===== src/rtl/bikelight_mode_ctrl.sv =====
// bikelight_mode_ctrl: bike light mode sequencer.
// Short press steps the one-hot mode OFF->ON->BLINK->DIM->OFF; a long press
// forces OFF. Drives a registered LED output: steady, blink or dim PWM.
// Optional feature: define BIKELIGHT_AUTO_OFF_EN to enable the idle auto-off timer.
// The release pulse port is named rel because release is a reserved word.
module bikelight_mode_ctrl #(
    parameter int unsigned LONG_CYC = 16,
    parameter int unsigned BLINK_W  = 4,
    parameter int unsigned DIM_W    = 2,
    parameter int unsigned DIM_DUTY = 3,
    parameter int unsigned TIMEOUT  = 1024
) (
    input  logic       clk,
    input  logic       rst_n,
    input  logic       press,
    input  logic       rel,
    output logic [3:0] mode,
    output logic       mode_change,
    output logic       led
);

    localparam int unsigned HOLD_W = $clog2(LONG_CYC + 1);
    localparam int unsigned DUTY_W = DIM_W + 1;

    localparam logic [3:0] M_OFF   = 4'b0001;
    localparam logic [3:0] M_ON    = 4'b0010;
    localparam logic [3:0] M_BLINK = 4'b0100;
    localparam logic [3:0] M_DIM   = 4'b1000;

    // hold_cnt value whose increment reaches LONG_CYC-1
    localparam logic [HOLD_W-1:0] HOLD_FIRE = HOLD_W'(LONG_CYC - 2);
    localparam logic [HOLD_W-1:0] HOLD_MAX  = HOLD_W'(LONG_CYC);
    localparam logic [DUTY_W-1:0] DUTY      = DUTY_W'(DIM_DUTY);

    // Elaboration-time parameter sanity checks
    if (LONG_CYC < 2) begin : g_bad_long
        $error("LONG_CYC must be at least 2");
    end
    if (DIM_DUTY > (1 << DIM_W)) begin : g_bad_duty
        $error("DIM_DUTY must not exceed 2**DIM_W");
    end
    if (TIMEOUT < 2) begin : g_bad_timeout
        $error("TIMEOUT must be at least 2");
    end

    logic                held;
    logic                consumed;
    logic [HOLD_W-1:0]   hold_cnt;
    logic [BLINK_W-1:0]  blink_cnt;
    logic [DIM_W-1:0]    pwm_cnt;

    logic [3:0]          mode_nxt;
    logic                held_nxt;
    logic                consumed_nxt;
    logic [HOLD_W-1:0]   hold_cnt_nxt;
    logic                long_fire;
    logic                changed;
    logic                led_nxt;

`ifdef BIKELIGHT_AUTO_OFF_EN
    localparam int unsigned IDLE_W = $clog2(TIMEOUT);
    logic [IDLE_W-1:0]   idle_cnt;
    logic [IDLE_W-1:0]   idle_cnt_nxt;
    logic                timeout_hit;
`endif

    // Press tracking and next-mode decision
    always_comb begin
        mode_nxt     = mode;
        held_nxt     = held;
        consumed_nxt = consumed;
        hold_cnt_nxt = hold_cnt;
        long_fire    = held && !consumed && (hold_cnt == HOLD_FIRE);

        if (held && (hold_cnt != HOLD_MAX)) begin
            hold_cnt_nxt = hold_cnt + HOLD_W'(1);
        end

        if (long_fire) begin
            mode_nxt     = M_OFF;
            consumed_nxt = 1'b1;
        end

        if (held && rel) begin
            held_nxt = 1'b0;
            if (!consumed && !long_fire) begin
                mode_nxt = {mode[2:0], mode[3]};
            end
        end else if (!held && press) begin
            if (rel) begin
                mode_nxt = {mode[2:0], mode[3]};
            end else begin
                held_nxt     = 1'b1;
                hold_cnt_nxt = '0;
                consumed_nxt = 1'b0;
            end
        end

`ifdef BIKELIGHT_AUTO_OFF_EN
        // A press in the timeout cycle keeps the light on
        timeout_hit = (mode != M_OFF) && !held && !press &&
                      (idle_cnt == IDLE_W'(TIMEOUT - 1));
        if (timeout_hit) begin
            mode_nxt = M_OFF;
        end
`endif

        if (!$onehot(mode)) begin
            mode_nxt = M_OFF;
        end

        changed = (mode_nxt != mode);

`ifdef BIKELIGHT_AUTO_OFF_EN
        if (press || changed) begin
            idle_cnt_nxt = '0;
        end else if ((mode != M_OFF) && !held) begin
            idle_cnt_nxt = idle_cnt + IDLE_W'(1);
        end else begin
            idle_cnt_nxt = idle_cnt;
        end
`endif
    end

    // LED pattern for the current mode
    always_comb begin
        led_nxt = 1'b0;
        case (mode)
            M_ON:    led_nxt = 1'b1;
            M_BLINK: led_nxt = ~blink_cnt[BLINK_W-1];
            M_DIM:   led_nxt = ({1'b0, pwm_cnt} < DUTY);
            default: led_nxt = 1'b0;
        endcase
    end

    // State, counters and registered outputs
    always_ff @(posedge clk or negedge rst_n) begin
        if (!rst_n) begin
            mode        <= M_OFF;
            mode_change <= 1'b0;
            led         <= 1'b0;
            held        <= 1'b0;
            consumed    <= 1'b0;
            hold_cnt    <= '0;
            blink_cnt   <= '0;
            pwm_cnt     <= '0;
`ifdef BIKELIGHT_AUTO_OFF_EN
            idle_cnt    <= '0;
`endif
        end else begin
            mode        <= mode_nxt;
            mode_change <= changed;
            led         <= led_nxt;
            held        <= held_nxt;
            consumed    <= consumed_nxt;
            hold_cnt    <= hold_cnt_nxt;
            blink_cnt   <= changed ? '0 : blink_cnt + BLINK_W'(1);
            pwm_cnt     <= changed ? '0 : pwm_cnt + DIM_W'(1);
`ifdef BIKELIGHT_AUTO_OFF_EN
            idle_cnt    <= idle_cnt_nxt;
`endif
        end
    end

endmodule


===== config.mk =====
export PLATFORM = asap7
export DESIGN_NAME = bikelight_mode_ctrl
export DESIGN_NICKNAME = d
export VERILOG_FILES = /design/src/rtl/bikelight_mode_ctrl.sv
export SDC_FILE = /design/constraint.sdc
export NUM_CORES = 1
export LEC_CHECK = 0
export ABC_AREA = 0
export BUFFER_PORTS_ARGS = -buffer_cell BUFx2_ASAP7_75t_R
export CORE_ASPECT_RATIO = 1.1
export CORE_UTILIZATION = 50
export CORNER = WC
export DETAILED_ROUTE_END_ITERATION = 7
export PLACE_DENSITY_LB_ADDON = 0.05
export SLEW_MARGIN = 5
export SYNTH_ARGS = -nofsm -noshare
export SYNTH_HDL_FRONTEND = slang
export SYNTH_SLANG_ARGS = --single-unit

===== constraint.sdc =====
# times in ps, capacitances in fF
create_clock -name clk -period 955 [get_ports clk]
set_clock_uncertainty 20 [all_clocks]
set_input_delay 95.5 -clock clk [delete_from_list [all_inputs] [get_ports clk]]
set_output_delay 95.5 -clock clk [all_outputs]
set_load 2 [all_outputs]

# Word level (Yosys, flattened, before mapping)

Cells that the tools add are included.

Register bits: 19
Bits of input ports: 4
Output and inout port bits: 6
Word-level logic and storage cells: 55

$add $sub $neg: 6
Magnitude comparators: 1
Equality and inequality tests: 8
Muxes and demuxes: 20
Bitwise operators: 1
Reductions and logical operators: 11

Operators by type and width:

| kind                                                   | count |
|---|---|
| two-way mux 4 bit                                      | 7 |
| two-way mux 5 bit                                      | 4 |
| two-way mux 1 bit                                      | 7 |
| logical AND 1 bit                                      | 6 |
| adder 5 x 1 -> 5 bit (second input constant)           | 1 |
| == test 5 x 4 -> 1 bit (second input constant)         | 1 |
| inequality test 5 bit (second input constant)          | 1 |
| adder 1 x 1 -> 2 bit                                   | 2 |
| adder 4 x 1 -> 4 bit (second input constant)           | 1 |
| == test 4 x 2 -> 1 bit (second input constant)         | 1 |
| == test 4 x 3 -> 1 bit (second input constant)         | 1 |
| == test 4 bit (second input constant)                  | 1 |
| inequality test 4 bit                                  | 1 |
| adder 2 x 2 -> 3 bit                                   | 1 |
| == test 3 x 1 -> 1 bit (second input constant)         | 1 |
| logical NOT 1 bit                                      | 3 |
| case mux 1 bit (3 select lines)                        | 1 |
| adder 2 x 1 -> 2 bit (second input constant)           | 1 |
| < comparator 2 bit (second input constant)             | 1 |
| two-way mux 2 bit                                      | 1 |
| inequality test 2 x 1 -> 1 bit (second input constant) | 1 |
| AND reduction 2 bit                                    | 1 |
| nonzero test 2 bit                                     | 1 |
| inverter 1 bit                                         | 1 |

# Depth between registers and ports, before layout

Word-level depth: 10
Gate-level depth with buffers: 9
Mapped depth without buffers: 6

# Worst setup path before layout

No wires, ideal clock.

Path kind: register to register
Start: reg held
End: reg blink_cnt[1]
Setup time: 36.2 ps
Arrival time: 502.3 ps
Path slack: 396.4 ps
Cell stages (with the launch flop): 10
Clock period less this slack: 558.6 ps
Cells stage by stage: DFFASRHQNx1 BUFx6f OR3x1 OR5x1 BUFx6f AO221x1 OA211x2 BUFx6f XNOR2x1 AND4x2

Longest elaborated chain between the ends: 9

RTL lines:

| item                                                   | line   | text |
|---|---|---|
| from (decl)                                            | 46     | `logic held;` |
| from (signal assigned)                                 | 154    | `held <= held_nxt;` |
| logical AND 1 bit (2 in series)                        | 73     | `long_fire = held && !consumed && (hold_cnt == HOLD_FIRE);` |
| two-way mux 4 bit or logical NOT 1 bit (tied branches) | 79, 86 |  |
| two-way mux 4 bit or logical AND 1 bit (tied branches) | 90, 86 |  |
| two-way mux 4 bit (on tied branches)                   | 89, 86 |  |
| two-way mux 4 bit *                                    | 84     | `if (held && rel) begin` |
| two-way mux 4 bit *                                    | 108    | `if (!$onehot(mode)) begin` |
| via mode_nxt[2]                                        | 52     | `logic [3:0] mode_nxt;` |
| inequality test 4 bit *                                | 112    | `changed = (mode_nxt != mode);` |
| two-way mux 4 bit *                                    | 157    | `blink_cnt <= changed ? '0 : blink_cnt + BLINK_W'(1);` |
| to (signal assigned)                                   | 157    |  |
| to (decl)                                              | 49     | `logic [BLINK_W-1:0] blink_cnt;` |

Mark *: on every way through the listed nets, which the timed path passes. The rest lies on a longest branch.
A chain may end at the register's enable or synchronous reset.

# Worst setup path in the final report

Start: reg held
End: reg pwm_cnt[1]

Longest elaborated chain between the ends: 9

RTL lines:

| item                                                   | line   | text |
|---|---|---|
| logical AND 1 bit (2 in series)                        | 73     |  |
| two-way mux 4 bit or logical NOT 1 bit (tied branches) | 79, 86 |  |
| two-way mux 4 bit or logical AND 1 bit (tied branches) | 90, 86 |  |
| two-way mux 4 bit (on tied branches)                   | 89, 86 |  |
| two-way mux 4 bit *                                    | 84     |  |
| two-way mux 4 bit *                                    | 108    |  |
| inequality test 4 bit *                                | 112    |  |
| two-way mux 2 bit *                                    | 158    | `pwm_cnt <= changed ? '0 : pwm_cnt + DIM_W'(1);` |
| to (signal assigned)                                   | 158    |  |
| to (decl)                                              | 50     | `logic [DIM_W-1:0] pwm_cnt;` |

Every way passes the cells marked *; elsewhere a longest branch is shown, timed or not.

==> results.sh <==
export IMPL_drtPass1Iterations=3
export IMPL_routedWlPerCell_um=1.462
export IMPL_die_area_um2=60.83
export IMPL_finalPower_mw=0.07767
export IMPL_grt_pass1_wl_um=453
export IMPL_p_sw_mw=0.03175
export IMPL_peakVddDrop_v=0.002638
export IMPL_fin_ws_ps=369.1
export IMPL_clk_insertion_delay_late_ps=73
export IMPL_max_freq_mhz=1707
export IMPL_cts_root_buf="BUFx2"
export IMPL_clkTransAtPathRegs_ps=59
export IMPL_io_pins=10
export IMPL_pwr_share_comb_pct=52.5
export IMPL_cts_made_buffers=3
export IMPL_hp_class="in2async"
export IMPL_cts_sinks=19
export IMPL_synth_adder_area_share_pct=0
export IMPL_hold_viol=0
export IMPL_cp_end_kind="flip-flop"
export IMPL_cp_max_fo=9
export IMPL_crit_type="reg2reg"
export IMPL_area_growth_pct=13.27
export IMPL_num_rows=22
export IMPL_preCtsSetupSlack_ps=382.9
export IMPL_p_leak_nw=175.1
export IMPL_grt_max_degree=20
export IMPL_clkPwrFrac_pct=12.2
export IMPL_cts_tree="done"
export IMPL_status="completed"
export IMPL_yosysWarnings=1
export IMPL_postCtsSetupRepairBufs=0
export IMPL_fill_cells=178
export IMPL_cellPowerDensity_nw_per_um2=4079
export IMPL_synth_compound_area_share_pct=15.61
export IMPL_p_seq_share_pct=35.3
export IMPL_worstSetupStartpointType="flip-flop"
export IMPL_p_int_mw=0.04575
export IMPL_synth_comb_area_leader="simple AND/OR/NAND/NOR gates"
export IMPL_ctsHtreeMaxLevel=1
export IMPL_tightest_slew_ps=130.1
export IMPL_layout_drive_gt1_share_pct=34.78
export IMPL_min_period_ps=585.9
export IMPL_gr_total_overflow=0
export IMPL_synthSimpleGateAreaFrac_pct=25.93
export IMPL_fin_crit_sh_pct=61.35
export IMPL_max_slew_margin_pct=59.36
export IMPL_avgSynthCellArea_um2=0.1488
export IMPL_n_antenna_cell=0
export IMPL_fin_nets=143
export IMPL_synth_area_um2=16.81
export IMPL_drt_initial_drc_count=13
export IMPL_rsz0062_at_grt="false"
export IMPL_start_util_pct=51.89
export IMPL_synth_seq_cells=19
export IMPL_dpl_cell_count=178
export IMPL_finalMaxSlewViolations=0
export IMPL_core_area_um2=32.40
export IMPL_fp_dieH_um=8.081
export IMPL_max_cap_viol_count=0
export IMPL_synth_xor_area_share_pct=6.765
export IMPL_grtUsageTotal_pct=5.688
export IMPL_grt_pass1_vias=1055
export IMPL_ys_seq_area_share_pct=42.84
export IMPL_finalSetupViolCount=0
export IMPL_stdcell_count=182
export IMPL_startpoint="held$_DFFE_PN0P_"
export IMPL_cts_buffer_depth=2
export IMPL_cts_resized_gates=0
export IMPL_place_area_um2=18.74
export IMPL_r2r_start="held$_DFFE_PN0P_"
export IMPL_drc=0
export IMPL_fp_dieW_um=7.528
export IMPL_ant_nets=0
export IMPL_via_count=1098
export IMPL_dp_hpwl_um=198.9
export IMPL_crit_required_ps=981
export IMPL_ctsHoldBuffers=0
export IMPL_tns_ps=0
export IMPL_crit_arrival_ps=611
export IMPL_wirelength_um=266
export IMPL_synth_cells=113
export IMPL_fin_area_um2=19.04
export IMPL_swShare_pct=40.87
export IMPL_via_per_inst=6.033
export IMPL_place_congestion=0.4787
export IMPL_ys_types=30
export IMPL_portBuffers=9
[power groups by stage]
stage | Sequential, mW | Combinational, mW | Clock [mW]
global route | 0.0279 | 0.0427 | 0.0100
floorplan | 0.0255 | 0.0410 | 0
CTS | 0.0274 | 0.0410 | 0.00962
global placement | 0.0278 | 0.0407 | 0
detailed placement | 0.0279 | 0.0409 | 0
finish | 0.0274 | 0.0408 | 0.00948
[layer usage]
layer	vias up	global-route usage, %	part of all wire, %	routed length, um
M2	620	11.77	36	95
M5	0	2.508	3.8	10
M3	43	11.71	54	143
M6	0	0	0	0
M1	424	-	-	-
M4	11	1.750	6.4	17
M7	-	0	0	0
[synthesized netlist by cell type]
| cell type | number | area share, % |
|---|---|---|
| DFFASRHQNx1 | 19 | 43 |
| AND2x2 | 5 | 2.6 |
| AND4x2 | 7 | 4.9 |
| TIEHIx1 | 1 | 0.26 |
| AO221x2 | 1 | 0.95 |
| OA21x2 | 6 | 3.6 |
| INVx1 | 12 | 3.1 |
| AO22x1 | 1 | 0.78 |
| XNOR2x1 | 1 | 1.0 |
| OR3x1 | 6 | 3.1 |
| OA211x2 | 4 | 2.8 |
| AND4x1 | 4 | 2.4 |
| AOI21x1 | 1 | 0.69 |
| OAI21x1 | 3 | 2.1 |
| BUFx2 | 1 | 0.43 |
| NOR3x1 | 1 | 0.95 |
| BUFx6f | 5 | 4.3 |
| XNOR2x2 | 2 | 1.9 |
| OR2x2 | 2 | 1.0 |
| OA33x2 | 1 | 0.87 |
| AO31x2 | 1 | 1.4 |
| OR5x1 | 1 | 0.69 |
| INVx2 | 2 | 0.69 |
| NAND3x1 | 2 | 1.9 |
| XOR2x2 | 4 | 3.8 |
| AO21x1 | 3 | 1.6 |
| NAND2x1 | 4 | 2.1 |
| NOR2x1 | 3 | 1.6 |
| AO221x1 | 1 | 0.87 |
| AND3x1 | 9 | 4.7 |
[metrics by stage]
| step | hold slack [ps] | utilization [%] |
|---|---|---|
| final | 8.040 | 58.78 |
| after global routing | 10.42 | 58.78 |
| after CTS | 10.25 | 58.78 |
| after detailed placement | 89.14 | 57.83 |
| after global placement | 89.13 | 57.83 |
| after floorplan | 32.66 | - |
[critical path: stages (launching register included)]
cell and delay [ps]:
DFFASRHQNx1 142, OR3x1 56, OR5x1 111, AO221x1 57, OA211x2 59, XNOR2x1 48
AND4x2 65
[cells by family after synthesis]
group                     Yosys count
AOI/OAI and AO/OA                  22
xor gates and xnor gates            7
buffers and inverters              20
DFF                                19
other                               1
and+or+nand+nor                    44
[flip-flops by register name, indices dropped and copies added, names as in the netlist]
| register | count |
|---|---|
| held | 1 |
| hold_cnt | 5 |
| blink_cnt | 4 |
| led | 1 |
| consumed | 1 |
| mode_change | 1 |
| pwm_cnt | 2 |
| mode | 4 |
[placed cells by master, fill, tap and decap left out, drive strengths merged, types with 2 or more instances in the layout]
| master | netlist | final |
|---|---|---|
| DFFASRHQN | 19 | 19 |
| TIEHI | 1 | 19 |
| INV | 14 | 15 |
| BUF | 6 | 12 |
| AND4 | 11 | 11 |
| AND3 | 9 | 9 |
| OA21 | 6 | 6 |
| OR3 | 6 | 6 |
| AND2 | 5 | 5 |
| NAND2 | 4 | 4 |
| XOR2 | 4 | 4 |
| OA211 | 4 | 4 |
| NOR2 | 3 | 3 |
| AO21 | 3 | 3 |
| OAI21 | 3 | 3 |
| XNOR2 | 3 | 3 |
| NAND3 | 2 | 2 |
| OR2 | 2 | 2 |
| AO221 | 2 | 2 |
[final timing paths]
kind,to,slack (ps),depth (start not counted)
max,pwm_cnt[1]$_DFF_PN0_,369,6
min,led$_DFF_PN0_,8,1
max reg2reg,pwm_cnt[1]$_DFF_PN0_,369,6
min reg2reg,pwm_cnt[0]$_DFF_PN0_,87,1
max in group asynchronous,mode[0]$_DFF_PN1_,832,1
min in group clk,held$_DFFE_PN0P_,33,2
[cell type report]
cell class,count,area (um^2),area share (%)
multi-input cells,73,8.121,42.65
inverters,14,0.6415,3.369
tie cells,19,0.8311,4.364
clock buffers,3,0.2187,1.149
repair buffers,9,0.6561,3.446
clock inverters,1,0.08748,0.4594
well taps,44,1.283,6.738
flip-flops and latches,19,7.203,37.83
Note: power is estimated with default switching activity, not from simulation.
